The PDK used here is IHP SG13G2 with a modified .lib file: the timing, capacitance and power values were changed, while the .lef, .gds and wire RC files are unchanged. All results below are for the modified .lib, and differ from what the original PDK gives.

--- config.mk ---
export PLATFORM = ihp-sg13g2
export DESIGN_NAME = pc_sequencer_flat
export DESIGN_NICKNAME = d
export VERILOG_FILES = /design/src/rtl/pc_sequencer_pkg.sv /design/src/rtl/pc_sequencer_if.sv /design/src/rtl/pc_redirect_hold.sv /design/src/rtl/pc_sequencer.sv /design/src/flat_wrapper.sv
export SDC_FILE = /design/constraint.sdc
export NUM_CORES = 1
export LEC_CHECK = 0
export BUFFER_PORTS_ARGS = -buffer_cell sg13g2_buf_2
export CAP_MARGIN = 10
export CORE_ASPECT_RATIO = 0.8
export CORE_MARGIN = 20
export CORE_UTILIZATION = 55
export DETAILED_ROUTE_END_ITERATION = 10
export LIB_FILES = /design/modified/sg13g2_stdcell_typ_1p20V_25C.lib
export PLACE_DENSITY = 0.86
export SETUP_SLACK_MARGIN = 0.05
export SLEW_MARGIN = 0
export SYNTH_ARGS = -nofsm -noshare
export SYNTH_HDL_FRONTEND = slang
export SYNTH_HIERARCHICAL = 1
export SYNTH_SLANG_ARGS = --single-unit
--- constraint.sdc ---
create_clock -name clock -period 1.5 [get_ports clock]
set_clock_uncertainty 0.05 [all_clocks]
set_input_delay 0.075 -clock clock [delete_from_list [all_inputs] [get_ports clock]]
set_output_delay 0.075 -clock clock [all_outputs]
set_load 0.03 [all_outputs]
--- src/rtl/pc_sequencer_pkg.sv ---
// pc_seq_pkg: shared types and constants for the fetch-stage PC sequencer.
//   seq_state_t      sequencer states (BOOT, RUN, FREEZE, HALT)
//   redirect_kind_t  kind of a held redirect (NONE, BRANCH, TRAP)
//   redirect_t       kind + target address of a redirect
//   merge_redirect   folds newly arriving redirects into a held one
package pc_seq_pkg;

    localparam int ADDR_W = 32;
    localparam logic [ADDR_W-1:0] DEFAULT_TRAP_VECTOR = 32'h0000_0080;

    typedef enum logic [1:0] {
        BOOT,
        RUN,
        FREEZE,
        HALT
    } seq_state_t;

    typedef enum logic [1:0] {
        NONE,
        BRANCH,
        TRAP
    } redirect_kind_t;

    typedef struct packed {
        redirect_kind_t    kind;
        logic [ADDR_W-1:0] addr;
    } redirect_t;

    // A trap always wins and replaces whatever is held. A branch replaces a
    // held branch (newest wins) but never displaces a held trap.
    function automatic redirect_t merge_redirect(
        input redirect_t         held,
        input logic              trap,
        input logic              branch,
        input logic [ADDR_W-1:0] branch_addr,
        input logic [ADDR_W-1:0] trap_addr
    );
        redirect_t r;
        r = held;
        if (trap) begin
            r.kind = TRAP;
            r.addr = trap_addr;
        end else if (branch && held.kind != TRAP) begin
            r.kind = BRANCH;
            r.addr = branch_addr;
        end
        return r;
    endfunction

endpackage

--- src/rtl/pc_sequencer_if.sv ---
// pc_sequencer_if: bundle between the hazard unit / branch resolution side
// and the PC sequencer, plus the sequencer's controls for the PC register.
//   inputs to sequencer : stall_req, imem_ready, branch_taken, branch_target,
//                         trap_req, halt_req, resume
//   outputs of sequencer: pc_reset, pc_pause, pc_override, pc_target,
//                         flush_if, halted
//   PC_SEQ_PERF_EN      : adds stall_cycles and redirect_count outputs
// Modports: master = environment side, slave = sequencer side.
interface pc_sequencer_if;
    import pc_seq_pkg::*;

    logic              stall_req;
    logic              imem_ready;
    logic              branch_taken;
    logic [ADDR_W-1:0] branch_target;
    logic              trap_req;
    logic              halt_req;
    logic              resume;

    logic              pc_reset;
    logic              pc_pause;
    logic              pc_override;
    logic [ADDR_W-1:0] pc_target;
    logic              flush_if;
    logic              halted;
`ifdef PC_SEQ_PERF_EN
    logic [31:0]       stall_cycles;
    logic [31:0]       redirect_count;
`endif

    modport master (
        output stall_req, imem_ready, branch_taken, branch_target,
               trap_req, halt_req, resume,
        input  pc_reset, pc_pause, pc_override, pc_target, flush_if, halted
`ifdef PC_SEQ_PERF_EN
        , input stall_cycles, redirect_count
`endif
    );

    modport slave (
        input  stall_req, imem_ready, branch_taken, branch_target,
               trap_req, halt_req, resume,
        output pc_reset, pc_pause, pc_override, pc_target, flush_if, halted
`ifdef PC_SEQ_PERF_EN
        , output stall_cycles, redirect_count
`endif
    );

endinterface

--- src/rtl/pc_redirect_hold.sv ---
// pc_redirect_hold: pending-redirect register. Captures branch/trap requests
// while capture_en is high, applying trap-over-branch priority, and clears on
// the edge the sequencer applies the redirect.
// Ports:
//   clock, reset (async, active-low)
//   capture_en                 high outside BOOT
//   trap_req, branch_taken     redirect pulses
//   branch_target              branch redirect address
//   apply                      redirect is being applied this cycle
//   pending_valid/addr/kind    currently held redirect
module pc_redirect_hold
    import pc_seq_pkg::*;
#(
    parameter logic [ADDR_W-1:0] TRAP_VECTOR = DEFAULT_TRAP_VECTOR
) (
    input  logic              clock,
    input  logic              reset,
    input  logic              capture_en,
    input  logic              trap_req,
    input  logic              branch_taken,
    input  logic [ADDR_W-1:0] branch_target,
    input  logic              apply,
    output logic              pending_valid,
    output logic [ADDR_W-1:0] pending_addr,
    output redirect_kind_t    pending_kind
);

    redirect_t held;

    // Apply takes precedence: anything arriving in the applied cycle is
    // already folded into the applied target, so nothing is left to hold.
    always_ff @(posedge clock or negedge reset) begin
        if (!reset) begin
            held <= '{kind: NONE, addr: '0};
        end else if (apply) begin
            held.kind <= NONE;
        end else if (capture_en) begin
            held <= merge_redirect(held, trap_req, branch_taken,
                                   branch_target, TRAP_VECTOR);
        end
    end

    assign pending_valid = (held.kind != NONE);
    assign pending_addr  = held.addr;
    assign pending_kind  = held.kind;

endmodule

--- src/rtl/pc_sequencer.sv ---
// pc_sequencer: drives the fetch-stage PC register's reset, pause and
// override controls. Handles boot, stalls, imem wait states, branch/trap
// redirects (held while frozen or halted), halt/resume and IF/ID flush.
// Ports:
//   clock  rising-edge clock
//   reset  asynchronous, active-low reset
//   bus    pc_sequencer_if.slave (requests in, PC register controls out)
// Parameters: BOOT_CYCLES (1..255), FLUSH_DEPTH (1..7), TRAP_VECTOR.
// Optional: PC_SEQ_PERF_EN adds stall_cycles and redirect_count counters.
module pc_sequencer
    import pc_seq_pkg::*;
#(
    parameter int unsigned       BOOT_CYCLES = 4,
    parameter int unsigned       FLUSH_DEPTH = 2,
    parameter logic [ADDR_W-1:0] TRAP_VECTOR = DEFAULT_TRAP_VECTOR
) (
    input logic           clock,
    input logic           reset,
    pc_sequencer_if.slave bus
);

    localparam logic [7:0] BOOT_LAST  = 8'(BOOT_CYCLES - 1);
    localparam logic [2:0] FLUSH_LOAD = 3'(FLUSH_DEPTH - 1);

    seq_state_t        state, state_next;
    logic [7:0]        boot_cnt;
    logic [2:0]        flush_cnt;
    logic [ADDR_W-1:0] last_target;

    logic              freeze;
    logic              capture_en;
    logic              apply;
    logic              redirect_valid;
    logic              seq_reset;
    logic              seq_pause;
    logic              seq_halted;

    logic              pending_valid;
    logic [ADDR_W-1:0] pending_addr;
    redirect_kind_t    pending_kind;
    redirect_t         selected;

    assign freeze     = bus.stall_req | ~bus.imem_ready;
    assign capture_en = (state != BOOT);

    pc_redirect_hold #(
        .TRAP_VECTOR(TRAP_VECTOR)
    ) u_hold (
        .clock         (clock),
        .reset         (reset),
        .capture_en    (capture_en),
        .trap_req      (bus.trap_req),
        .branch_taken  (bus.branch_taken),
        .branch_target (bus.branch_target),
        .apply         (apply),
        .pending_valid (pending_valid),
        .pending_addr  (pending_addr),
        .pending_kind  (pending_kind)
    );

    // A redirect arriving this cycle is merged with the held one so it can
    // be applied with zero latency when fetch is not frozen.
    assign selected = merge_redirect('{kind: pending_kind, addr: pending_addr},
                                     bus.trap_req & capture_en,
                                     bus.branch_taken & capture_en,
                                     bus.branch_target, TRAP_VECTOR);
    assign redirect_valid = pending_valid |
                            (capture_en & (bus.trap_req | bus.branch_taken));

    always_ff @(posedge clock or negedge reset) begin
        if (!reset) begin
            state <= BOOT;
        end else begin
            state <= state_next;
        end
    end

    // FREEZE differs from RUN only in name: its first unfrozen cycle behaves
    // exactly like RUN, including halt entry and redirect application.
    always_comb begin
        state_next = state;
        seq_reset  = 1'b0;
        seq_pause  = 1'b0;
        seq_halted = 1'b0;
        apply      = 1'b0;
        case (state)
            BOOT: begin
                seq_reset = 1'b1;
                if (boot_cnt == BOOT_LAST) begin
                    state_next = RUN;
                end
            end
            RUN, FREEZE: begin
                if (freeze) begin
                    seq_pause  = 1'b1;
                    state_next = FREEZE;
                end else begin
                    apply      = redirect_valid;
                    state_next = bus.halt_req ? HALT : RUN;
                end
            end
            HALT: begin
                seq_pause  = 1'b1;
                seq_halted = 1'b1;
                if (bus.resume) begin
                    state_next = RUN;
                end
            end
            default: state_next = BOOT;
        endcase
    end

    // Boot counter, flush counter and the last applied target.
    always_ff @(posedge clock or negedge reset) begin
        if (!reset) begin
            boot_cnt    <= '0;
            flush_cnt   <= '0;
            last_target <= '0;
        end else begin
            if (state == BOOT && boot_cnt != BOOT_LAST) begin
                boot_cnt <= boot_cnt + 8'd1;
            end
            if (apply) begin
                flush_cnt   <= FLUSH_LOAD;
                last_target <= selected.addr;
            end else if (flush_cnt != 3'd0) begin
                flush_cnt <= flush_cnt - 3'd1;
            end
        end
    end

    assign bus.pc_reset    = seq_reset;
    assign bus.pc_pause    = seq_pause;
    assign bus.pc_override = apply;
    assign bus.pc_target   = apply ? selected.addr : last_target;
    assign bus.flush_if    = apply | (flush_cnt != 3'd0);
    assign bus.halted      = seq_halted;

`ifdef PC_SEQ_PERF_EN
    logic [31:0] stall_cycles;
    logic [31:0] redirect_count;

    always_ff @(posedge clock or negedge reset) begin
        if (!reset) begin
            stall_cycles   <= '0;
            redirect_count <= '0;
        end else begin
            if (seq_pause && (state == FREEZE || state == HALT)) begin
                stall_cycles <= stall_cycles + 32'd1;
            end
            if (apply) begin
                redirect_count <= redirect_count + 32'd1;
            end
        end
    end

    assign bus.stall_cycles   = stall_cycles;
    assign bus.redirect_count = redirect_count;
`endif

endmodule

--- src/flat_wrapper.sv ---
// flat-port wrapper written by rule: the top's interface ports become plain ports
module pc_sequencer_flat import pc_seq_pkg::*;
#(
    parameter int unsigned       BOOT_CYCLES = 4,
    parameter int unsigned       FLUSH_DEPTH = 2,
    parameter logic [ADDR_W-1:0] TRAP_VECTOR = DEFAULT_TRAP_VECTOR
)
  (clock, reset, bus_stall_req, bus_imem_ready, bus_branch_taken, bus_branch_target, bus_trap_req, bus_halt_req, bus_resume, bus_pc_reset, bus_pc_pause, bus_pc_override, bus_pc_target, bus_flush_if, bus_halted);
  pc_sequencer_if bus_i ();
  input logic clock;
  input logic reset;
  input wire logic [$bits(bus_i.stall_req)-1:0] bus_stall_req;
  input wire logic [$bits(bus_i.imem_ready)-1:0] bus_imem_ready;
  input wire logic [$bits(bus_i.branch_taken)-1:0] bus_branch_taken;
  input wire logic [$bits(bus_i.branch_target)-1:0] bus_branch_target;
  input wire logic [$bits(bus_i.trap_req)-1:0] bus_trap_req;
  input wire logic [$bits(bus_i.halt_req)-1:0] bus_halt_req;
  input wire logic [$bits(bus_i.resume)-1:0] bus_resume;
  output wire logic [$bits(bus_i.pc_reset)-1:0] bus_pc_reset;
  output wire logic [$bits(bus_i.pc_pause)-1:0] bus_pc_pause;
  output wire logic [$bits(bus_i.pc_override)-1:0] bus_pc_override;
  output wire logic [$bits(bus_i.pc_target)-1:0] bus_pc_target;
  output wire logic [$bits(bus_i.flush_if)-1:0] bus_flush_if;
  output wire logic [$bits(bus_i.halted)-1:0] bus_halted;
  assign bus_i.stall_req = bus_stall_req;
  assign bus_i.imem_ready = bus_imem_ready;
  assign bus_i.branch_taken = bus_branch_taken;
  assign bus_i.branch_target = bus_branch_target;
  assign bus_i.trap_req = bus_trap_req;
  assign bus_i.halt_req = bus_halt_req;
  assign bus_i.resume = bus_resume;
  assign bus_pc_reset = bus_i.pc_reset;
  assign bus_pc_pause = bus_i.pc_pause;
  assign bus_pc_override = bus_i.pc_override;
  assign bus_pc_target = bus_i.pc_target;
  assign bus_flush_if = bus_i.flush_if;
  assign bus_halted = bus_i.halted;
  pc_sequencer #(.BOOT_CYCLES(BOOT_CYCLES), .FLUSH_DEPTH(FLUSH_DEPTH), .TRAP_VECTOR(TRAP_VECTOR)) u_core (.clock(clock), .reset(reset), .bus(bus_i));
endmodule
--- ihp-sg13g2_excerpts/config.mk ---
# Some lines of ihp-sg13g2/config.mk
# A value set with ?= is a default, which the design's own settings replace.
export DONT_USE_CELLS += \
sg13g2_lgcp_1 \
sg13g2_sighold \
sg13g2_slgcp_1 \
sg13g2_dfrbp_2
export CORE_MARGIN ?= 17.5
export PLACE_DENSITY ?= 0.65
export MIN_ROUTING_LAYER    ?= Metal2
export MAX_ROUTING_LAYER    ?= Metal5
--- ihp-sg13g2_excerpts/tech.lef ---
# Some lines of ihp-sg13g2/lef/sg13g2_tech.lef
LAYER Metal2
  TYPE ROUTING ;
  DIRECTION VERTICAL ;
  PITCH 0.48 ;
  WIDTH 0.20 ;
END Metal2
LAYER Metal3
  TYPE ROUTING ;
  DIRECTION HORIZONTAL ;
  PITCH 0.42 ;
  WIDTH 0.20 ;
END Metal3
LAYER Metal4
  TYPE ROUTING ;
  DIRECTION VERTICAL ;
  PITCH 0.48 ;
  WIDTH 0.20 ;
END Metal4
LAYER Metal5
  TYPE ROUTING ;
  DIRECTION HORIZONTAL ;
  PITCH 0.42 ;
  WIDTH 0.20 ;
END Metal5
# Some lines of ihp-sg13g2/lef/sg13g2_stdcell.lef
SITE CoreSite
  CLASS CORE ;
  SIZE 0.48 BY 3.78 ;
END CoreSite
--- ihp-sg13g2_excerpts/setRC.tcl ---
# Some lines of ihp-sg13g2/setRC.tcl
# kohm/um and pF/um, for estimates until the routed wires are extracted.
set_layer_rc -layer Metal2 -resistance 2.53519E-03 -capacitance 1.69121E-04
set_layer_rc -layer Metal3 -resistance 1.54329E-03 -capacitance 1.82832E-04
set_layer_rc -layer Metal4 -resistance 6.31424E-04 -capacitance 1.66454E-04
set_layer_rc -layer Metal5 -resistance 6.84051E-04 -capacitance 8.57431E-05
set_wire_rc -signal -resistance 2.07259E-03 -capacitance 1.73072E-04
set_wire_rc -clock -resistance 2.48603E-03 -capacitance 1.44812E-04
--- ihp-sg13g2_excerpts/modified/cells.lib ---
/* Modified .lib (not the original IHP SG13G2 values) */
/* Excerpt of the modified library that the flow read. It holds, for a selection of cell families,
   the type with the most instances after synthesis (run 1). Some cells of the worst setup path
   after layout (run 1) are included. Delay tables are given for some arcs of that path, cut to the
   rows and columns near its slews and loads. Of an arc's conditions, only those that set its delay
   on the path are kept. The other tables are samples, cut to their first index points. Everything
   else is left out. */
/* /design/modified/sg13g2_stdcell_typ_1p20V_25C.lib (modified) */
library (sg13g2_stdcell_typ_1p20V_25C) {
  delay_model : table_lookup;
  capacitive_load_unit (1,pf);
  leakage_power_unit : "1pW";
  time_unit : "1ns";
  voltage_unit : "1V";
  input_threshold_pct_fall : 50;
  input_threshold_pct_rise : 50;
  nom_voltage : 1.2;
  output_threshold_pct_fall : 50;
  output_threshold_pct_rise : 50;
  slew_lower_threshold_pct_fall : 20;
  slew_lower_threshold_pct_rise : 20;
  slew_upper_threshold_pct_fall : 80;
  slew_upper_threshold_pct_rise : 80;
  power_lut_template (POWER_7x7ds1) {
    variable_1 : input_transition_time;
    variable_2 : total_output_net_capacitance;
  }
  lu_table_template (TIMING_DELAY_7x7ds1) {
    variable_1 : input_net_transition;
    variable_2 : total_output_net_capacitance;
  }
  power_lut_template (passive_POWER_7x1ds1) {
    variable_1 : input_transition_time;
  }
  cell (sg13g2_a21o_1) {
    area : 12.7008;
    cell_leakage_power : 215.283;
    pin (X) {
      direction : "output";
      function : "((A1*A2)+B1)";
      timing () {
        related_pin : "A2";
        timing_sense : positive_unate;
        timing_type : combinational;
        when : "!B1";
        cell_fall (TIMING_DELAY_7x7ds1) {
          index_1 ("0.0186, 0.0966, 0.174");
          index_2 ("0.001, 0.0234, 0.039");
          values ( \
            "0.0804424, 0.132026, 0.16097", \
            "0.105443, 0.157554, 0.186448", \
            "0.122842, 0.176054, 0.205186" \
          );
        }
      }
      internal_power () {
        related_pin : "B1";
        rise_power (POWER_7x7ds1) {
          index_1 ("0.0186, 0.0966, 0.174");
          index_2 ("0.001, 0.0234, 0.039");
          values ( \
            "0.00558849, 0.00596059, 0.00596187", \
            "0.00527014, 0.00558593, 0.00570584", \
            "0.00527647, 0.00548678, 0.00550066" \
          );
        }
      }
    }
    pin (A1) {
      direction : "input";
      capacitance : 0.00296216;
      rise_capacitance : 0.00295388;
      fall_capacitance : 0.00297046;
    }
    pin (A2) {
      direction : "input";
      capacitance : 0.00306;
      rise_capacitance : 0.00310802;
      fall_capacitance : 0.00301198;
    }
    pin (B1) {
      direction : "input";
      capacitance : 0.00286848;
      rise_capacitance : 0.0029386;
      fall_capacitance : 0.00279837;
    }
  }
  cell (sg13g2_and2_1) {
    area : 9.072;
    cell_leakage_power : 181.645;
    pin (X) {
      direction : "output";
      function : "(A*B)";
      timing () {
        related_pin : "A";
        timing_sense : positive_unate;
        timing_type : combinational;
        cell_rise (TIMING_DELAY_7x7ds1) {
          index_1 ("0.0186, 0.0966");
          index_2 ("0.001, 0.0234, 0.039");
          values ( \
            "0.0563529, 0.11482, 0.151967", \
            "0.0837141, 0.143008, 0.180091" \
          );
        }
      }
    }
    pin (A) {
      direction : "input";
      capacitance : 0.00200862;
      rise_capacitance : 0.00201005;
      fall_capacitance : 0.00200718;
    }
    pin (B) {
      direction : "input";
      capacitance : 0.00200353;
      rise_capacitance : 0.00204571;
      fall_capacitance : 0.00196136;
    }
  }
  cell (sg13g2_buf_1) {
    area : 7.2576;
    pin (X) {
      direction : "output";
      function : "A";
      timing () {
        related_pin : "A";
        timing_sense : positive_unate;
        timing_type : combinational;
        cell_rise (TIMING_DELAY_7x7ds1) {
          index_1 ("0.0186, 0.0966, 0.174");
          index_2 ("0.001, 0.0234, 0.039, 0.0648");
          values ( \
            "0.0318086, 0.0738016, 0.10169, 0.147724", \
            "0.0531036, 0.0955059, 0.12344, 0.169402", \
            "0.0664243, 0.109299, 0.13718, 0.183219" \
          );
        }
      }
    }
    pin (A) {
      direction : "input";
      capacitance : 0.00242183;
      rise_capacitance : 0.00245322;
      fall_capacitance : 0.00239043;
    }
  }
  cell (sg13g2_buf_2) {
    area : 9.072;
    pin (X) {
      direction : "output";
      function : "A";
      timing () {
        related_pin : "A";
        timing_sense : positive_unate;
        timing_type : combinational;
        cell_fall (TIMING_DELAY_7x7ds1) {
          index_1 ("0.0186, 0.0966");
          index_2 ("0.001, 0.0468");
          values ( \
            "0.0390705, 0.0784435", \
            "0.0622904, 0.102495" \
          );
        }
      }
    }
    pin (A) {
      direction : "input";
      capacitance : 0.00280261;
      rise_capacitance : 0.00284941;
      fall_capacitance : 0.00275581;
    }
  }
  cell (sg13g2_buf_8) {
    area : 23.5872;
    cell_leakage_power : 1004.4;
    pin (X) {
      direction : "output";
      function : "A";
    }
    pin (A) {
      direction : "input";
      capacitance : 0.00916538;
      rise_capacitance : 0.00931847;
      fall_capacitance : 0.00901231;
    }
  }
  cell (sg13g2_dfrbpq_1) {
    area : 48.9888;
    cell_leakage_power : 597.304;
    pin (Q) {
      direction : "output";
      function : "IQ";
      timing () {
        related_pin : "CLK";
        timing_sense : non_unate;
        timing_type : rising_edge;
        cell_rise (TIMING_DELAY_7x7ds1) {
          index_1 ("0.0186, 0.0966");
          index_2 ("0.001, 0.0234");
          values ( \
            "0.157875, 0.223772", \
            "0.195822, 0.262299" \
          );
        }
      }
    }
    pin (CLK) {
      direction : "input";
      capacitance : 0.00282507;
      rise_capacitance : 0.00302874;
      fall_capacitance : 0.00258746;
      internal_power () {
        rise_power (passive_POWER_7x1ds1) {
          index_1 ("0.0186, 0.0966, 0.174");
          values ( \
            "0.010384, 0.0100209, 0.0100457" \
          );
        }
      }
    }
    pin (D) {
      direction : "input";
      capacitance : 0.00144801;
      rise_capacitance : 0.00143772;
      fall_capacitance : 0.00145831;
    }
    pin (RESET_B) {
      direction : "input";
      capacitance : 0.00518839;
      rise_capacitance : 0.00519852;
      fall_capacitance : 0.00517995;
    }
    ff (IQ,IQN) {
      clear : "RESET_B'";
      clocked_on : "CLK";
      next_state : "D";
    }
  }
  cell (sg13g2_inv_1) {
    area : 5.4432;
    cell_leakage_power : 86.3144;
    pin (Y) {
      direction : "output";
      function : "!(A)";
      timing () {
        related_pin : "A";
        timing_sense : negative_unate;
        timing_type : combinational;
        cell_rise (TIMING_DELAY_7x7ds1) {
          index_1 ("0.0186, 0.0966");
          index_2 ("0.001, 0.0234, 0.039");
          values ( \
            "0.0201534, 0.083199, 0.125574", \
            "0.0390367, 0.124831, 0.168895" \
          );
        }
      }
    }
    pin (A) {
      direction : "input";
      capacitance : 0.00306817;
      rise_capacitance : 0.00312354;
      fall_capacitance : 0.00301281;
    }
  }
  cell (sg13g2_mux2_1) {
    area : 18.144;
    cell_leakage_power : 192.144;
    pin (X) {
      direction : "output";
      function : "(!S*A0)+(S*A1)";
      timing () {
        related_pin : "S";
        timing_sense : negative_unate;
        timing_type : combinational;
        when : "(A0 * !A1)";
        cell_fall (TIMING_DELAY_7x7ds1) {
          index_1 ("0.0186, 0.0966, 0.174");
          index_2 ("0.001, 0.0234");
          values ( \
            "0.151082, 0.223106", \
            "0.187471, 0.259417", \
            "0.21066, 0.282477" \
          );
        }
      }
      internal_power () {
        related_pin : "S";
        rise_power (POWER_7x7ds1) {
          index_1 ("0.0186, 0.0966, 0.174");
          index_2 ("0.001, 0.0234, 0.039");
          values ( \
            "0.00934907, 0.00974109, 0.00976942", \
            "0.00925499, 0.00962713, 0.00968728", \
            "0.00922286, 0.00952207, 0.00958552" \
          );
        }
      }
    }
    pin (A0) {
      direction : "input";
      capacitance : 0.00333666;
      rise_capacitance : 0.00338761;
      fall_capacitance : 0.0032857;
    }
    pin (A1) {
      direction : "input";
      capacitance : 0.00346153;
      rise_capacitance : 0.00351228;
      fall_capacitance : 0.00341078;
    }
    pin (S) {
      direction : "input";
      capacitance : 0.00606037;
      rise_capacitance : 0.00611591;
      fall_capacitance : 0.00600484;
    }
  }
  cell (sg13g2_nand3_1) {
    area : 9.072;
    cell_leakage_power : 75.8508;
    pin (Y) {
      direction : "output";
      function : "!(A*B*C)";
      timing () {
        related_pin : "A";
        timing_sense : negative_unate;
        timing_type : combinational;
        cell_rise (TIMING_DELAY_7x7ds1) {
          index_1 ("0.0186, 0.0966");
          index_2 ("0.001, 0.0234");
          values ( \
            "0.0174206, 0.0607833", \
            "0.0335201, 0.0900102" \
          );
        }
      }
    }
    pin (A) {
      direction : "input";
      capacitance : 0.00282217;
      rise_capacitance : 0.00285743;
      fall_capacitance : 0.00278692;
    }
    pin (B) {
      direction : "input";
      capacitance : 0.0029493;
      rise_capacitance : 0.00305261;
      fall_capacitance : 0.00284599;
    }
    pin (C) {
      direction : "input";
      capacitance : 0.00291959;
      rise_capacitance : 0.00303825;
      fall_capacitance : 0.00280093;
    }
  }
  cell (sg13g2_nor2_2) {
    area : 10.8864;
    pin (Y) {
      direction : "output";
      function : "!(A+B)";
      timing () {
        related_pin : "B";
        timing_sense : negative_unate;
        timing_type : combinational;
        cell_fall (TIMING_DELAY_7x7ds1) {
          index_1 ("0.0186, 0.0966");
          index_2 ("0.0234, 0.039");
          values ( \
            "0.0347556, 0.0474901", \
            "0.0635464, 0.0798912" \
          );
        }
      }
    }
    pin (A) {
      direction : "input";
      capacitance : 0.00713808;
      rise_capacitance : 0.00708185;
      fall_capacitance : 0.00719432;
    }
    pin (B) {
      direction : "input";
      capacitance : 0.00689331;
      rise_capacitance : 0.00707388;
      fall_capacitance : 0.00671274;
    }
  }
  cell (sg13g2_nor2b_1) {
    area : 9.072;
    cell_leakage_power : 168.033;
    pin (Y) {
      direction : "output";
      function : "!(A+!B_N)";
    }
    pin (A) {
      direction : "input";
      capacitance : 0.00359588;
      rise_capacitance : 0.00368678;
      fall_capacitance : 0.00350498;
    }
    pin (B_N) {
      direction : "input";
      capacitance : 0.00278709;
      rise_capacitance : 0.00282424;
      fall_capacitance : 0.00274996;
    }
  }
  cell (sg13g2_nor3_2) {
    area : 16.3296;
    pin (Y) {
      direction : "output";
      function : "!(A+B+C)";
      timing () {
        related_pin : "A";
        timing_sense : negative_unate;
        timing_type : combinational;
        cell_rise (TIMING_DELAY_7x7ds1) {
          index_1 ("0.0186, 0.0966");
          index_2 ("0.001, 0.0468, 0.078");
          values ( \
            "0.0509689, 0.200394, 0.300635", \
            "0.06927, 0.220366, 0.320969" \
          );
        }
      }
    }
    pin (A) {
      direction : "input";
      capacitance : 0.00708442;
      rise_capacitance : 0.00700351;
      fall_capacitance : 0.00716533;
    }
    pin (B) {
      direction : "input";
      capacitance : 0.00707471;
      rise_capacitance : 0.00707268;
      fall_capacitance : 0.00707673;
    }
    pin (C) {
      direction : "input";
      capacitance : 0.00685338;
      rise_capacitance : 0.00706407;
      fall_capacitance : 0.00664266;
    }
  }
  cell (sg13g2_o21ai_1) {
    area : 9.072;
    cell_leakage_power : 134.238;
    pin (Y) {
      direction : "output";
      function : "!((A1+A2)*B1)";
      timing () {
        related_pin : "A1";
        timing_sense : negative_unate;
        timing_type : combinational;
        cell_rise (TIMING_DELAY_7x7ds1) {
          index_1 ("0.0186, 0.0966");
          index_2 ("0.001, 0.0234");
          values ( \
            "0.0441154, 0.147594", \
            "0.0629299, 0.168981" \
          );
        }
      }
    }
    pin (A1) {
      direction : "input";
      capacitance : 0.00384357;
      rise_capacitance : 0.00394917;
      fall_capacitance : 0.00373797;
    }
    pin (A2) {
      direction : "input";
      capacitance : 0.00380828;
      rise_capacitance : 0.0040214;
      fall_capacitance : 0.00359517;
    }
    pin (B1) {
      direction : "input";
      capacitance : 0.00365898;
      rise_capacitance : 0.00376157;
      fall_capacitance : 0.00355639;
    }
  }
  cell (sg13g2_or2_1) {
    area : 9.072;
    cell_leakage_power : 176.938;
    pin (X) {
      direction : "output";
      function : "(A+B)";
      timing () {
        related_pin : "A";
        timing_sense : positive_unate;
        timing_type : combinational;
        cell_rise (TIMING_DELAY_7x7ds1) {
          index_1 ("0.0186, 0.0966, 0.174");
          index_2 ("0.001, 0.0234, 0.039");
          values ( \
            "0.0366384, 0.0795216, 0.107753", \
            "0.0607948, 0.104018, 0.132284", \
            "0.0763731, 0.120162, 0.148401" \
          );
        }
      }
    }
    pin (A) {
      direction : "input";
      capacitance : 0.002765;
      rise_capacitance : 0.00275442;
      fall_capacitance : 0.00277557;
    }
    pin (B) {
      direction : "input";
      capacitance : 0.00257277;
      rise_capacitance : 0.00263084;
      fall_capacitance : 0.0025147;
    }
  }
  cell (sg13g2_xnor2_1) {
    area : 14.5152;
    cell_leakage_power : 288.255;
    pin (Y) {
      direction : "output";
      function : "!(A^B)";
      timing () {
        related_pin : "A";
        timing_sense : non_unate;
        timing_type : combinational;
        cell_rise (TIMING_DELAY_7x7ds1) {
          index_1 ("0.0186, 0.0966");
          index_2 ("0.001, 0.0234, 0.039");
          values ( \
            "0.0505884, 0.173366, 0.257003", \
            "0.0762022, 0.203282, 0.287257" \
          );
        }
      }
    }
    pin (A) {
      direction : "input";
      capacitance : 0.00680237;
      rise_capacitance : 0.00684253;
      fall_capacitance : 0.00676221;
    }
    pin (B) {
      direction : "input";
      capacitance : 0.00615686;
      rise_capacitance : 0.00618263;
      fall_capacitance : 0.00613108;
    }
  }
}
(results with the modified .lib)
; Yosys cells after proc, flatten, opt, wreduce, memory -nomap -nowiden
; Index checks and enable logic that the tools add are counted.
[word_totals]
ff_bits = 79
inputBits = 40
out_inout_bits = 37
word_cells = 60
[classes]
n_addsub = 2
eq_ne = 8
muxes = 20
bitwise_logic = 9
n_reduce_logical = 15
[op_table]
columns = op, count
row1 = 2-to-1 mux 34 bit, 3
row2 = 2-to-1 mux 32 bit, 3
row3 = 2-to-1 mux 2 bit, 5
row4 = nonzero test 2 bit, 5
row5 = adder 8 x 1 -> 8 bit (second input constant), 1
row6 = equality test 8 x 2 -> 1 bit (second input constant), 1
row7 = != test 8 x 2 -> 1 bit (second input constant), 1
row8 = 2-to-1 mux 3 bit, 2
row9 = case mux 2 bit (3 select lines), 1
row10 = nonzero test 3 bit, 2
row11 = 2-to-1 mux 1 bit, 5
row12 = equality test 2 bit (second input constant), 2
row13 = != test 2 bit (second input constant), 2
row14 = bitwise OR 1 bit, 4
row15 = AND reduction 2 bit, 2
row16 = AND 1 bit, 3
row17 = logical AND 1 bit, 3
row18 = AND reduction 3 bit, 1
row19 = subtractor 3 x 1 -> 3 bit (second input constant), 1
row20 = equality test 2 x 1 -> 1 bit (second input constant), 1
row21 = zero test 2 bit, 1
row22 = != test 2 x 1 -> 1 bit (second input constant), 1
row23 = NOT 1 bit, 2
row24 = case mux 1 bit (2 select lines), 1
row25 = OR reduction 2 bit, 1

; Logic depth before layout (Yosys ltp)
; Gate-level depths: netlist (run 1).
[depth]
depth_word = 7
depth_mapped = 11

; Hierarchy
; Netlist (run 1), hierarchy kept.
[modules_own_cells]
columns = mod, instances, cells_per_inst, area_per_inst_um2
row1 = pc_redirect_hold, 1, 264, 4167.6
row2 = pc_sequencer, 1, 201, 4104.1

; Worst setup path before layout (run 1)
; No wires, ideal clock.
[synth_path]
kind = register to register
startpoint = reg u_core.state[1]
endpoint = reg u_core.u_hold.held, in the netlist u_core/u_hold/pending_addr[10]
setup_time_ns = 0.117
arrival_ns = 1.030
required_ns = 1.333
path_slack_ns = 0.303
stages_incl_launch_ff = 11
n_path_buf = 4
synth_period_minus_slack_ns = 1.197
path_cell_list = dfrbpq_1 -> xor2_1 -> nand3_1 -> buf_2 -> buf_1 -> inv_1 -> nand2b_1 -> buf_4 -> buf_1 -> nand2_1 -> nand3_1
[synth_via]
elab_chain_cells = 7
[synth_lines]
columns = element, line
row1 = from (decl), pc_sequencer.sv:25  ; seq_state_t state, state_next;
row2 = from (signal assigned), pc_sequencer.sv:74  ; state <= state_next;
row3 = nonzero test 2 bit, pc_sequencer.sv:44  ; assign capture_en = (state != BOOT);
row4 = AND 1 bit, pc_sequencer.sv:68  ; (capture_en & (bus.trap_req | bus.branch_taken));
row5 = bitwise OR 1 bit, pc_sequencer.sv:67  ; assign redirect_valid = pending_valid |
row6 = 2-to-1 mux 1 bit, pc_sequencer.sv:94  ; if (freeze) begin
row7 = 2-to-1 mux 1 bit (*), pc_sequencer.sv:86  ; case (state)
row8 = net bus_pc_override, flat_wrapper.sv:21  ; output wire logic [$bits(bus_i.pc_override)-1:0] bus_pc_override;
row9 = NOT 1 bit (no source line) (*), -
row10 = AND reduction 3 bit (no source line) (*), -
row11 = to (signal assigned), pc_redirect_hold.sv:34  ; held <= '{kind: NONE, addr: '0};
row12 = to (signal assigned), pc_redirect_hold.sv:38  ; held <= merge_redirect(held, trap_req, branch_taken,
row13 = to (decl), pc_redirect_hold.sv:28  ; redirect_t held;
; Mark *: on every way through the listed nets, which the timed path passes. The rest lies on a longest branch.
; A chain may end at the register's enable or synchronous reset.

; Worst setup path in the final report (run 1)
[layout_path]
startpoint = reg u_core.state[0]
endpoint = out bus_pc_target[6]
[layout_via]
elab_chain_cells = 6
[layout_lines]
columns = element, line
row1 = nonzero test 2 bit, pc_sequencer.sv:44
row2 = "AND 1 bit, on equally long branches", "pc_sequencer.sv:68, pc_sequencer.sv:65"
row3 = bitwise OR 1 bit / logical AND 1 bit (equally long branches), "pc_sequencer.sv:67, pc_sequencer_pkg.sv:43"
row4 = 2-to-1 mux 1 bit / 2-to-1 mux 32 bit (equally long branches), "pc_sequencer.sv:94, pc_sequencer_pkg.sv:43"
row5 = 2-to-1 mux 1 bit / 2-to-1 mux 32 bit (equally long branches), "pc_sequencer.sv:86, pc_sequencer_pkg.sv:40"
row6 = 2-to-1 mux 32 bit (*), -
row7 = to (decl), flat_wrapper.sv:22  ; output wire logic [$bits(bus_i.pc_target)-1:0] bus_pc_target;
; Every way passes the cells marked *; elsewhere a longest branch is shown, timed or not.

; Use of the excerpt's cells after synthesis (run 1)
[synth_cell_usage]
columns = lib_cell, count, total_area_um2
row1 = dfrbpq_1, 79, 3870.1
row2 = a21o_1, 62, 787.4
row3 = nand3_1, 40, 362.9
row4 = and2_1, 33, 299.4
row5 = nor2b_1, 32, 290.3
row6 = mux2_1, 31, 562.5
row7 = buf_8, 22, 518.9
row8 = xnor2_1, 7, 101.6
row9 = buf_1, 7, 50.8
row10 = inv_1, 7, 38.1
row11 = buf_2, 6, 54.4
row12 = o21ai_1, 5, 45.4
row13 = nor2_2, 2, 21.8
row14 = or2_1, 2, 18.1
row15 = nor3_2, 1, 16.3
row16 = other types (17), 129, 1233.7
row17 = all cells, 465, 8271.7

; Slew, load and delay along the final worst setup path (run 1)
; With extracted wires. A load is pins plus wire; the timer also models wire resistance, so a delay can differ from the table's value at that load.
[layout_launch]
kind = register to output
launch_clk_at_ns = 0.2034
[layout_path_arcs]
columns = lib_cell, pins, edge_in_out, input_wire_delay_ns, input_transition_ns, fanout, load_pF, cell_delay_ns
row1 = dfrbpq_1, CLK to Q, rise to rise, 0.0000, 0.0188, 3, 0.0207, 0.2158
row2 = nor2_2, B to Y, rise to fall, 0.0000, 0.0920, 7, 0.0353, 0.0738
row3 = nor3_2, A to Y, fall to rise, 0.0006, 0.0547, 4, 0.0228, 0.1308
row4 = buf_1, A to X, rise to rise, 0.0002, 0.1253, 1, 0.0070, 0.0694
row5 = buf_1, A to X, rise to rise, 0.0001, 0.0261, 6, 0.0542, 0.1303
row6 = mux2_1, S to X, rise to fall, 0.0009, 0.1442, 1, 0.0060, 0.2178
row7 = a21o_1, A2 to X, fall to fall, 0.0001, 0.0466, 2, 0.0134, 0.1181
row8 = buf_2, A to X, fall to fall, 0.0001, 0.0457, 1, 0.0350, 0.0760
[layout_path_end]
arrival_ns = 1.2382
required_ns = 1.3750
path_slack_ns = 0.1368

(results with the modified .lib)
==> results of run 1 <==
[kinds of logic (layout without fill, tap and decap cells)]
| kind of cell | count (synthesis) | in the layout | synth area share |
|---|---|---|---|
| simple gates | 225 | 225 | 0.250 |
| flops | 79 | 79 | 0.468 |
| compound gates | 74 | 74 | 0.110 |
| buf+inv | 47 | 176 | 0.0880 |
| mux | 31 | 31 | 0.0680 |
| xor+xnor | 9 | 9 | 0.0158 |
[registers in the layout (all words and copies together), names as in the netlist]
register	count
u_core/last_target	32
u_core/u_hold/pending_addr	32
u_core/boot_cnt	8
u_core/flush_cnt	3
u_core/state	2
u_core/u_hold/pending_kind	2
[area by class of cell]
cell class | count | area share
clock buffers | 17 | 0.0423
multi-input cells | 339 | 0.397
clock inverters | 1 | 0.000588
flip-flops and latches | 79 | 0.418
inverters | 8 | 0.00490
repair buffers | 150 | 0.137
[worst reg2reg max path, stage delays in order (launching register included)]
cell      delay [ns]
dfrbpq_1        0.21
or2_1           0.08
or3_1           0.09
nand3_1         0.03
inv_1           0.11
nor2b_2         0.15
buf_2           0.10
buf_1           0.10
nand4_1         0.09
nand3_1         0.04
[report_power, final]
group	switching [mW]	internal [mW]
logic	1.49	1.02
registers	0.259	3.49
clock network	0.550	0.678
[cell usage after synthesis (6+ instances only)]
| cell type | n | area (um2) |
|---|---|---|
| inv_1 | 7 | 38.1 |
| nand3_1 | 40 | 363 |
| nand2_1 | 36 | 261 |
| and2_1 | 33 | 299 |
| buf_8 | 22 | 519 |
| nand4_1 | 31 | 337 |
| buf_2 | 6 | 54.4 |
| xnor2_1 | 7 | 102 |
| dfrbpq_1 | 79 | 3870 |
| a21o_1 | 62 | 787 |
| nor2b_1 | 32 | 290 |
| buf_1 | 7 | 50.8 |
| mux2_1 | 31 | 562 |
| nand2b_1 | 34 | 308 |
[metal layers]
| metal | vias up | GRT usage |
|---|---|---|
| Metal3 | 92 | 0.133 |
| Metal1 | 1927 | - |
| Metal2 | 1717 | 0.194 |
| Metal5 | - | 0 |
| Metal4 | 0 | 0.000527 |
[worst max-delay path by stage]
stage                                               from                                    endpoint
2_1_floorplan                u_core/state[1]$_DFFE_PN0P_  u_core/u_hold/pending_addr[10]$_DFFE_PN0P_
3_3_place_gp                 u_core/state[1]$_DFFE_PN0P_  u_core/u_hold/pending_addr[12]$_DFFE_PN0P_
3_5_place_dp                 u_core/state[0]$_DFFE_PN0P_  u_core/u_hold/pending_addr[10]$_DFFE_PN0P_
4_1_cts                      u_core/state[0]$_DFFE_PN0P_                           bus_pc_target[16]
5_1_grt        u_core/u_hold/pending_kind[0]$_DFFE_PN0P_                           bus_pc_target[30]
6_report                     u_core/state[0]$_DFFE_PN0P_                            bus_pc_target[6]
[stage by stage]
step	hold slack (ns)	instance area, um2	std cells	total power, mW
2_1_floorplan	0.0900	8270	465	5.85
5_1_grt	0.00605	9260	594	7.82
6_report	0.0126	9260	594	7.49
4_1_cts	0.000555	9230	591	7.50
3_5_place_dp	0.139	8770	569	6.22
3_3_place_gp	0.129	8770	569	6.11
[repair_timing]
| action | CTS | global route |
|---|---|---|
| hold buffers | 4 | 0 |
| setup endpoints to repair | 0 | 31 |
| endpoints found under the hold margin | 5 | 0 |
| setup buffers | 0 | 3 |
==> flow_metrics.py, run 1 <==
metrics = {
    "run_status": {
        "status": "finished, violations left",
        "violations": "fanout limit",
    },
    "final_layout": {
        "area_growth_pct": 11.9,
        "multi_input_area_mm2": 0.00367,
        "final_cell_mix": "buf_2 (80), dfrbpq_1 (79), buf_1 (66)",
        "seqCellArea_mm2": 0.00387,
        "final_common_cell": "buf_2",
        "antenna_cells": 0,
        "final_nets": 635,
        "drive_above_1_share": 0.173,
        "final_util": 0.639,
        "fill_cells": 707,
    },
    "cts": {
        "cts_max_path_buffers": 2,
        "cts_sinks": 79,
        "numCtsBuffers": 17,
        "cts_resized": 0,
        "htreeDepth": 4,
        "cts_tree": "done",
        "root_buffer": "buf_4",
        "cts.clk_slew.worst_paths_ns": 0.02,
        "clock_latency_ns": 0.20,
    },
    "sta": {
        "slew_viol_final": 0,
        "drv_fanout": 1,
        "finalWorstSetupSlack_ns": 0.137,
        "min_period_over_period": 0.909,
        "tightest_slew_ns": 0.174,
        "max_freq_mhz": 734,
        "setup_viol": 0,
        "fin_crit_ns": 1.36,
        "rsz0062_at_grt": "true",
        "max_slew_margin": 0.931,
        "hold_viol": 0,
        "setup_tns_ns": 0,
    },
    "placed_design": {
        "port_buffers": 76,
        "dpl.hpwl_um": 12200,
        "gp_congestion": 0.526,
        "post-place-ws_ns": 0.295,
    },
    "floorplan": {
        "die-area_mm2": 0.0265,
        "fp.coreArea_mm2": 0.0145,
        "ios": 77,
        "initial_core_util": 0.571,
        "tap-cell-count": 0,
        "num_rows": 28,
        "die_w_um": 177,
        "die_y_um": 150,
    },
    "worst_setup_path": {
        "path_depth": 7,
        "max_stage_delay_ns": 0.22,
        "ff2ff_path_depth": 9,
        "r2r_end": "u_core/u_hold/pending_addr[26]$_DFFE_PN0P_",
        "critPathRequiredTime_ns": 1.37,
        "worstPathBufferInverterCount": 3,
        "start_kind": "register",
        "cp_top_family": "buffers and inverters",
        "endpoint_kind": "primary output",
        "crit-reg2reg-launch": "u_core/u_hold/pending_kind[0]$_DFFE_PN0P_",
        "crit_top_cell": "buf_1",
        "arrival_ns": 1.24,
        "cp_cell_sequence": "nor2_2 > nor3_2 > buf_1 > buf_1 > mux2_1 > a21o_1 > buf_2",
        "crit_path_top_delay_cell": "dfrbpq_1",
        "cp_max_fo": 7,
        "reg2reg_slack_ns": 0.34,
        "worstSetupPathType": "register to primary output",
    },
    "worst_hold_path": {
        "hold_class": "primary input to register",
        "hold_path_depth": 3,
        "worst_hold_startpoint": "bus_stall_req",
        "min_to": "u_core/state[0]$_DFFE_PN0P_",
    },
    "global_routing": {
        "grt_pass1_vias": 3814,
        "grt_pass1_wl_um": 24100,
        "grt-ovfl-total": 0,
        "grt_use_total": 0.0800,
        "grt_max_degree": 17,
        "antenna_found_initial": 0,
    },
    "power": {
        "p_per_area_mw_per_mm2": 810,
        "leakage_nw": 367,
        "irDropWorstVdd_mv": 11.2,
    },
    "yosys": {
        "synth_fp_nets": 505,
        "synthFlopType": "dfrbpq_1",
        "synth_cells": 465,
        "ys_seq_elements": 79,
        "synth_area_mm2": 0.00827,
        "syn_area_per_cell_um2": 17.8,
        "ys_seq_area_frac": 0.468,
        "synth.distinct_cells": 32,
        "yosys_warnings": 5,
    },
    "route": {
        "drc": 0,
        "wl_metal2_um": 7940,
        "topRoutingLayerUsed": "Metal4",
        "viasPerCell": 6.29,
        "wl_metal4_um": 401,
        "vias": 3736,
        "wl_per_cell_um": 26.4,
        "ant_nets": 0,
        "metal3_length_um": 7360,
        "drt-pass1-iter-count": 4,
        "first_iter_violations": 216,
        "wl_um": 15700,
    },
    "run": {
        "max_cap_viol_count": 0,
    },
}
Power figures use the tool's default switching activity.
==> run 2, diff against run 1 <==
Settings changed: CAP_MARGIN 10 to 15, CORE_UTILIZATION 55 to 58, PLACE_DENSITY 0.86 to 0.9.
(results with the modified .lib)
==> flow_metrics.py, run 2 (same netlist as run 1, synthesis figures left out) <==
metrics = {
    "run_status": {
        "status": "finished, violations left",
        "violations": "fanout limit",
    },
    "run": {
        "max_cap_viol_count": 0,
    },
    "route": {
        "wl_metal2_um": 7820,
        "wl_per_cell_um": 25.4,
        "metal3_length_um": 7090,
        "wl_um": 15300,
        "viasPerCell": 6.25,
        "drc": 0,
        "ant_nets": 0,
        "vias": 3770,
        "wl_metal4_um": 396,
        "drt-pass1-iter-count": 4,
        "first_iter_violations": 268,
    },
    "sta": {
        "drv_fanout": 1,
        "rsz0062_at_grt": "false",
        "hold_slack_ns": 0.0155,
        "min_period_over_period": 0.886,
        "max_freq_mhz": 753,
        "setup_viol": 0,
        "setup_tns_ns": 0,
        "max_slew_margin": 0.931,
        "fin_crit_ns": 1.33,
        "slew_viol_final": 0,
        "tightest_slew_ns": 0.174,
        "hold_viol": 0,
    },
    "floorplan": {
        "initial_core_util": 0.610,
        "num_rows": 27,
        "die-area_mm2": 0.0255,
        "ios": 77,
        "fp.coreArea_mm2": 0.0136,
        "die_w_um": 174,
        "die_y_um": 147,
        "tap-cell-count": 0,
    },
    "worst_setup_path": {
        "worstPathBufferInverterCount": 5,
        "cp_max_fo": 8,
        "cp_cell_sequence": "xor2_1 > nand3_1 > buf_1 > buf_1 > buf_2 > buf_1 > and2_1 > a21o_1 > buf_2",
        "reg2reg_slack_ns": 0.23,
        "arrival_ns": 1.20,
        "max_stage_delay_ns": 0.20,
        "crit_path_top_delay_cell": "dfrbpq_2",
        "start_kind": "register",
        "endpoint_kind": "primary output",
        "crit_start": "u_core/state[0]$_DFFE_PN0P_",
        "crit_top_cell": "buf_1",
        "critPathRequiredTime_ns": 1.37,
        "cp_top_family": "buffers and inverters",
        "crit-reg2reg-launch": "u_core/u_hold/pending_kind[0]$_DFFE_PN0P_",
        "worstSetupPathType": "register to primary output",
    },
    "cts": {
        "cts.clk_slew.worst_paths_ns": 0.02,
        "cts_max_path_buffers": 2,
        "numCtsBuffers": 17,
        "cts_sinks": 79,
        "htreeDepth": 4,
        "root_buffer": "buf_4",
        "clock_latency_ns": 0.21,
        "cts_tree": "done",
    },
    "worst_hold_path": {
        "hold_class": "primary input to register",
        "worst_hold_startpoint": "bus_branch_target[13]",
    },
    "final_layout": {
        "final_nets": 644,
        "final_common_cell": "buf_2",
        "drive_above_1_share": 0.182,
        "antenna_cells": 0,
        "area_growth_pct": 13.5,
        "final_cell_mix": "buf_2 (84), dfrbpq_1 (77), buf_1 (65)",
    },
    "placed_design": {
        "port_buffers": 76,
        "dpl.hpwl_um": 12100,
        "gp_congestion": 0.528,
    },
    "global_routing": {
        "grt_use_total": 0.0796,
        "grt_pass1_vias": 3794,
        "grt_pass1_wl_um": 23600,
        "grt_max_degree": 17,
        "grt-ovfl-total": 0,
        "antenna_found_initial": 0,
    },
    "power": {
        "p_per_area_mw_per_mm2": 799,
        "irDropWorstVdd_mv": 9.01,
        "leakage_nw": 324,
        "power_mw": 7.50,
    },
}
==> run 2: cell types whose count changed in the layout (fill, tap and decap cells not counted) <==
| cell | change |
|---|---|
| buf_2 | +4 |
| dfrbpq_2 | +2 |
| dlygate4sd3_1 | +5 |
| buf_4 | +1 |
| dfrbpq_1 | -2 |
| buf_1 | -1 |
==> run 2: area by class of cell <==
type | instances | area (um2)
clock buffer | 17 | 392
clock inverter | 1 | 5.44
fill | 587 | 4180
inverter | 8 | 45.4
multi-input combinational | 339 | 3670
sequential | 79 | 3870
timing repair buffer | 159 | 1400
==> run 2: final timing paths <==
| kind | end | cells after the start |
|---|---|---|
| max | bus_pc_target[9] | 9 |
| min | u_core/u_hold/pending_addr[13]$_DFFE_PN0P_ | 4 |
| max reg2reg | u_core/u_hold/pending_addr[30]$_DFFE_PN0P_ | 11 |
| min reg2reg | u_core/u_hold/pending_addr[9]$_DFFE_PN0P_ | 2 |
| max in group asynchronous | u_core/last_target[0]$_DFF_PN0_ | 5 |
| min in group asynchronous | u_core/boot_cnt[3]$_DFFE_PN0P_ | 2 |
==> run 2: worst register-to-register path, delay by kind of cell (launching register included) <==
kind | cells | stage delay [ns]
DFF | 1 | 0.21
and+or+nand+nor | 6 | 0.42
buffers and inverters | 5 | 0.47
==> run 2: metal layers <==
| layer | vias to the layer above | GRT usage | part of all wire |
|---|---|---|---|
| Metal4 | 0 | 0.000539 | 0.026 |
| Metal3 | 97 | 0.134 | 0.46 |
| Metal2 | 1730 | 0.191 | 0.51 |
| Metal5 | - | 0 | 0 |
| Metal1 | 1943 | - | - |
==> run 2: metrics by stage <==
stage | setup slack [ns] | utilization | instances | cell area (um2)
6_report | 0.171 | 0.692 | 603 | 9390
3_5_place_dp | 0.279 | 0.649 | 572 | 8810
4_1_cts | 0.0728 | 0.684 | 595 | 9280
2_1_floorplan | 0.303 | - | 465 | 8270
5_1_grt | 0.0806 | 0.692 | 603 | 9390
3_3_place_gp | 0.315 | 0.649 | 572 | 8810
==> run 2: what timing repair did <==
item                       CTS  global route
hold endpoints to repair     6             4
setup endpoints to repair    0            15
setup buffers                0             4
gates resized for setup      0             3
hold buffers                 5             4
==> run 2: report_power, final <==
group          internal [mW]  switching [mW]  total (mW)
Clock                  0.678           0.551        1.23
Sequential              3.50           0.254        3.75
Combinational           1.04            1.48        2.52
Total                   5.22            2.28        7.50
==> run 3, diff against run 2 <==
Settings changed: CORE_MARGIN 20 to not set, CORE_UTILIZATION 58 to 59, CTS_BUF_LIST set to sg13g2_buf_2, MAX_ROUTING_LAYER set to Metal4, PLACE_DENSITY 0.9 to 0.91.
(results with the modified .lib)
==> flow_metrics.py, run 3 (same netlist as run 1, synthesis figures left out) <==
metrics = {
    "power": {
        "p_int_mw": 4.72,
        "clock_power_share": 0.091,
        "p_per_area_mw_per_mm2": 750,
        "switching_share": 0.318,
        "irDropWorstVdd_mv": 9.41,
        "combPwrFrac": 0.368,
        "share_seq_of_total_power": 0.541,
        "p_sw_mw": 2.21,
        "leakage_nw": 314,
    },
    "route": {
        "wl_per_cell_um": 25.6,
        "first_iter_violations": 368,
        "ant_nets": 0,
        "wl_um": 15600,
        "drc": 0,
        "drt-pass1-iter-count": 5,
        "vias": 3801,
        "viasPerCell": 6.24,
    },
    "final_layout": {
        "multi_input_area_mm2": 0.00367,
        "area_growth_pct": 11.7,
        "fill_cells": 613,
        "final_nets": 650,
        "drive_above_1_share": 0.182,
        "seqCellArea_mm2": 0.00387,
        "final_cell_mix": "buf_2 (102), dfrbpq_1 (77), buf_1 (66)",
        "final_common_cell": "buf_2",
        "antenna_cells": 0,
    },
    "sta": {
        "max_freq_mhz": 748,
        "setup_tns_ns": 0,
        "max_slew_margin": 0.937,
        "tightest_slew_ns": 0.158,
        "slew_viol_final": 0,
        "setup_viol": 0,
        "drv_fanout": 1,
        "rsz0062_at_grt": "false",
        "fin_crit_ns": 1.34,
        "hold_slack_ns": 0.0286,
        "min_period_over_period": 0.891,
        "hold_viol": 0,
    },
    "worst_setup_path": {
        "cp_max_fo": 8,
        "start_kind": "primary input",
        "endpoint_kind": "primary output",
        "arrival_ns": 1.21,
        "worstSetupPathType": "primary input to primary output",
        "critPathRequiredTime_ns": 1.37,
    },
    "cts": {
        "cts_tree": "done",
        "cts_max_path_buffers": 2,
        "htreeDepth": 4,
        "root_buffer": "buf_2",
        "cts_sinks": 79,
        "clock_latency_ns": 0.20,
        "numCtsBuffers": 17,
        "cts.clk_slew.worst_paths_ns": 0.04,
    },
    "global_routing": {
        "grt_use_total": 0.128,
        "antenna_found_initial": 0,
        "grt_pass1_wl_um": 25000,
        "grt_pass1_vias": 3894,
        "grt-ovfl-total": 0,
        "grt_max_degree": 17,
    },
    "run": {
        "max_cap_viol_count": 0,
    },
    "placed_design": {
        "dpl.hpwl_um": 12100,
        "port_buffers": 76,
        "gp_congestion": 0.643,
    },
    "run_status": {
        "violations": "fanout limit",
        "status": "finished, violations left",
    },
    "floorplan": {
        "die-area_mm2": 0.0236,
        "fp.coreArea_mm2": 0.0135,
        "ios": 77,
        "num_rows": 27,
        "initial_core_util": 0.614,
        "die_y_um": 141,
        "die_w_um": 167,
        "tap-cell-count": 0,
    },
    "worst_hold_path": {
        "hold_class": "primary input to register",
    },
}
==> run 3: cell types whose count changed in the layout (fill, tap and decap cells not counted) <==
cell	previous run	this run
buf_1	65	66
buf_2	84	102
buf_4	2	0
buf_8	16	1
dlygate4sd3_1	9	13
==> run 3: through the flow <==
step,area [um2],total power [mW],std cells,worst slack [ns],util
floorplan,8270,5.85,465,0.303,-
global placement,8780,6.08,568,0.338,0.652
detailed placement,8780,6.21,568,0.252,0.652
CTS,9060,6.89,595,0.0555,0.672
global route,9240,7.33,609,0.0606,0.686
finish,9240,6.93,609,0.163,0.686
==> run 3: final timing paths <==
| path | depth (start not counted) | slack (ns) | to | from |
|---|---|---|---|---|
| max in group asynchronous | 5 | 0.75 | u_core/u_hold/pending_addr[4]$_DFFE_PN0P_ | reset |
| min reg2reg | 2 | 0.24 | u_core/u_hold/pending_addr[2]$_DFFE_PN0P_ | u_core/u_hold/pending_addr[2]$_DFFE_PN0P_ |
| min in group asynchronous | 2 | 0.25 | u_core/u_hold/pending_addr[16]$_DFFE_PN0P_ | reset |
| max | 11 | 0.16 | bus_pc_target[21] | bus_branch_taken |
| min | 4 | 0.03 | u_core/u_hold/pending_addr[8]$_DFFE_PN0P_ | bus_branch_target[8] |
| max reg2reg | 10 | 0.25 | u_core/u_hold/pending_addr[9]$_DFFE_PN0P_ | u_core/u_hold/pending_kind[0]$_DFFE_PN0P_ |
==> run 3: cell type report <==
cell class | instances | share of cell area
multi-input combinational | 339 | 0.398
sequential | 79 | 0.419
clock buffer | 17 | 0.0167
clock inverter | 1 | 0.000589
inverter | 8 | 0.00491
timing repair buffer | 165 | 0.161
==> run 3: layer usage <==
layer / global-route usage / wire, um / vias to the layer above
Metal1: - / - / 1948
Metal3: 0.149 / 7220 / 103
Metal4: 0 / 413 / 0
Metal5: - / 0 / -
Metal2: 0.227 / 7970 / 1750
==> run 3: power groups by stage <==
stage	clock network (mW)	logic [mW]	registers, mW
after floorplan	0	2.17	3.68
after detailed placement	0	2.44	3.77
after global routing	0.734	2.80	3.80
after CTS	0.652	2.49	3.74
final	0.632	2.55	3.75
after global placement	0	2.34	3.74
==> run 3: what timing repair did <==
action	in CTS	in global routing
endpoints found under the setup margin	1	30
setup buffers	4	6
gates resized for setup	0	2
hold buffers	5	8
pin swaps	1	3
hold endpoints to repair	5	9
==> run 3: critical path, stage by stage <==
cell	delay (ns)
dlygate4sd3_1	0.22
buf_2	0.07
buf_1	0.10
inv_2	0.05
nor3_2	0.06
buf_2	0.07
buf_1	0.06
buf_1	0.11
mux2_1	0.20
a21o_1	0.11
buf_2	0.07
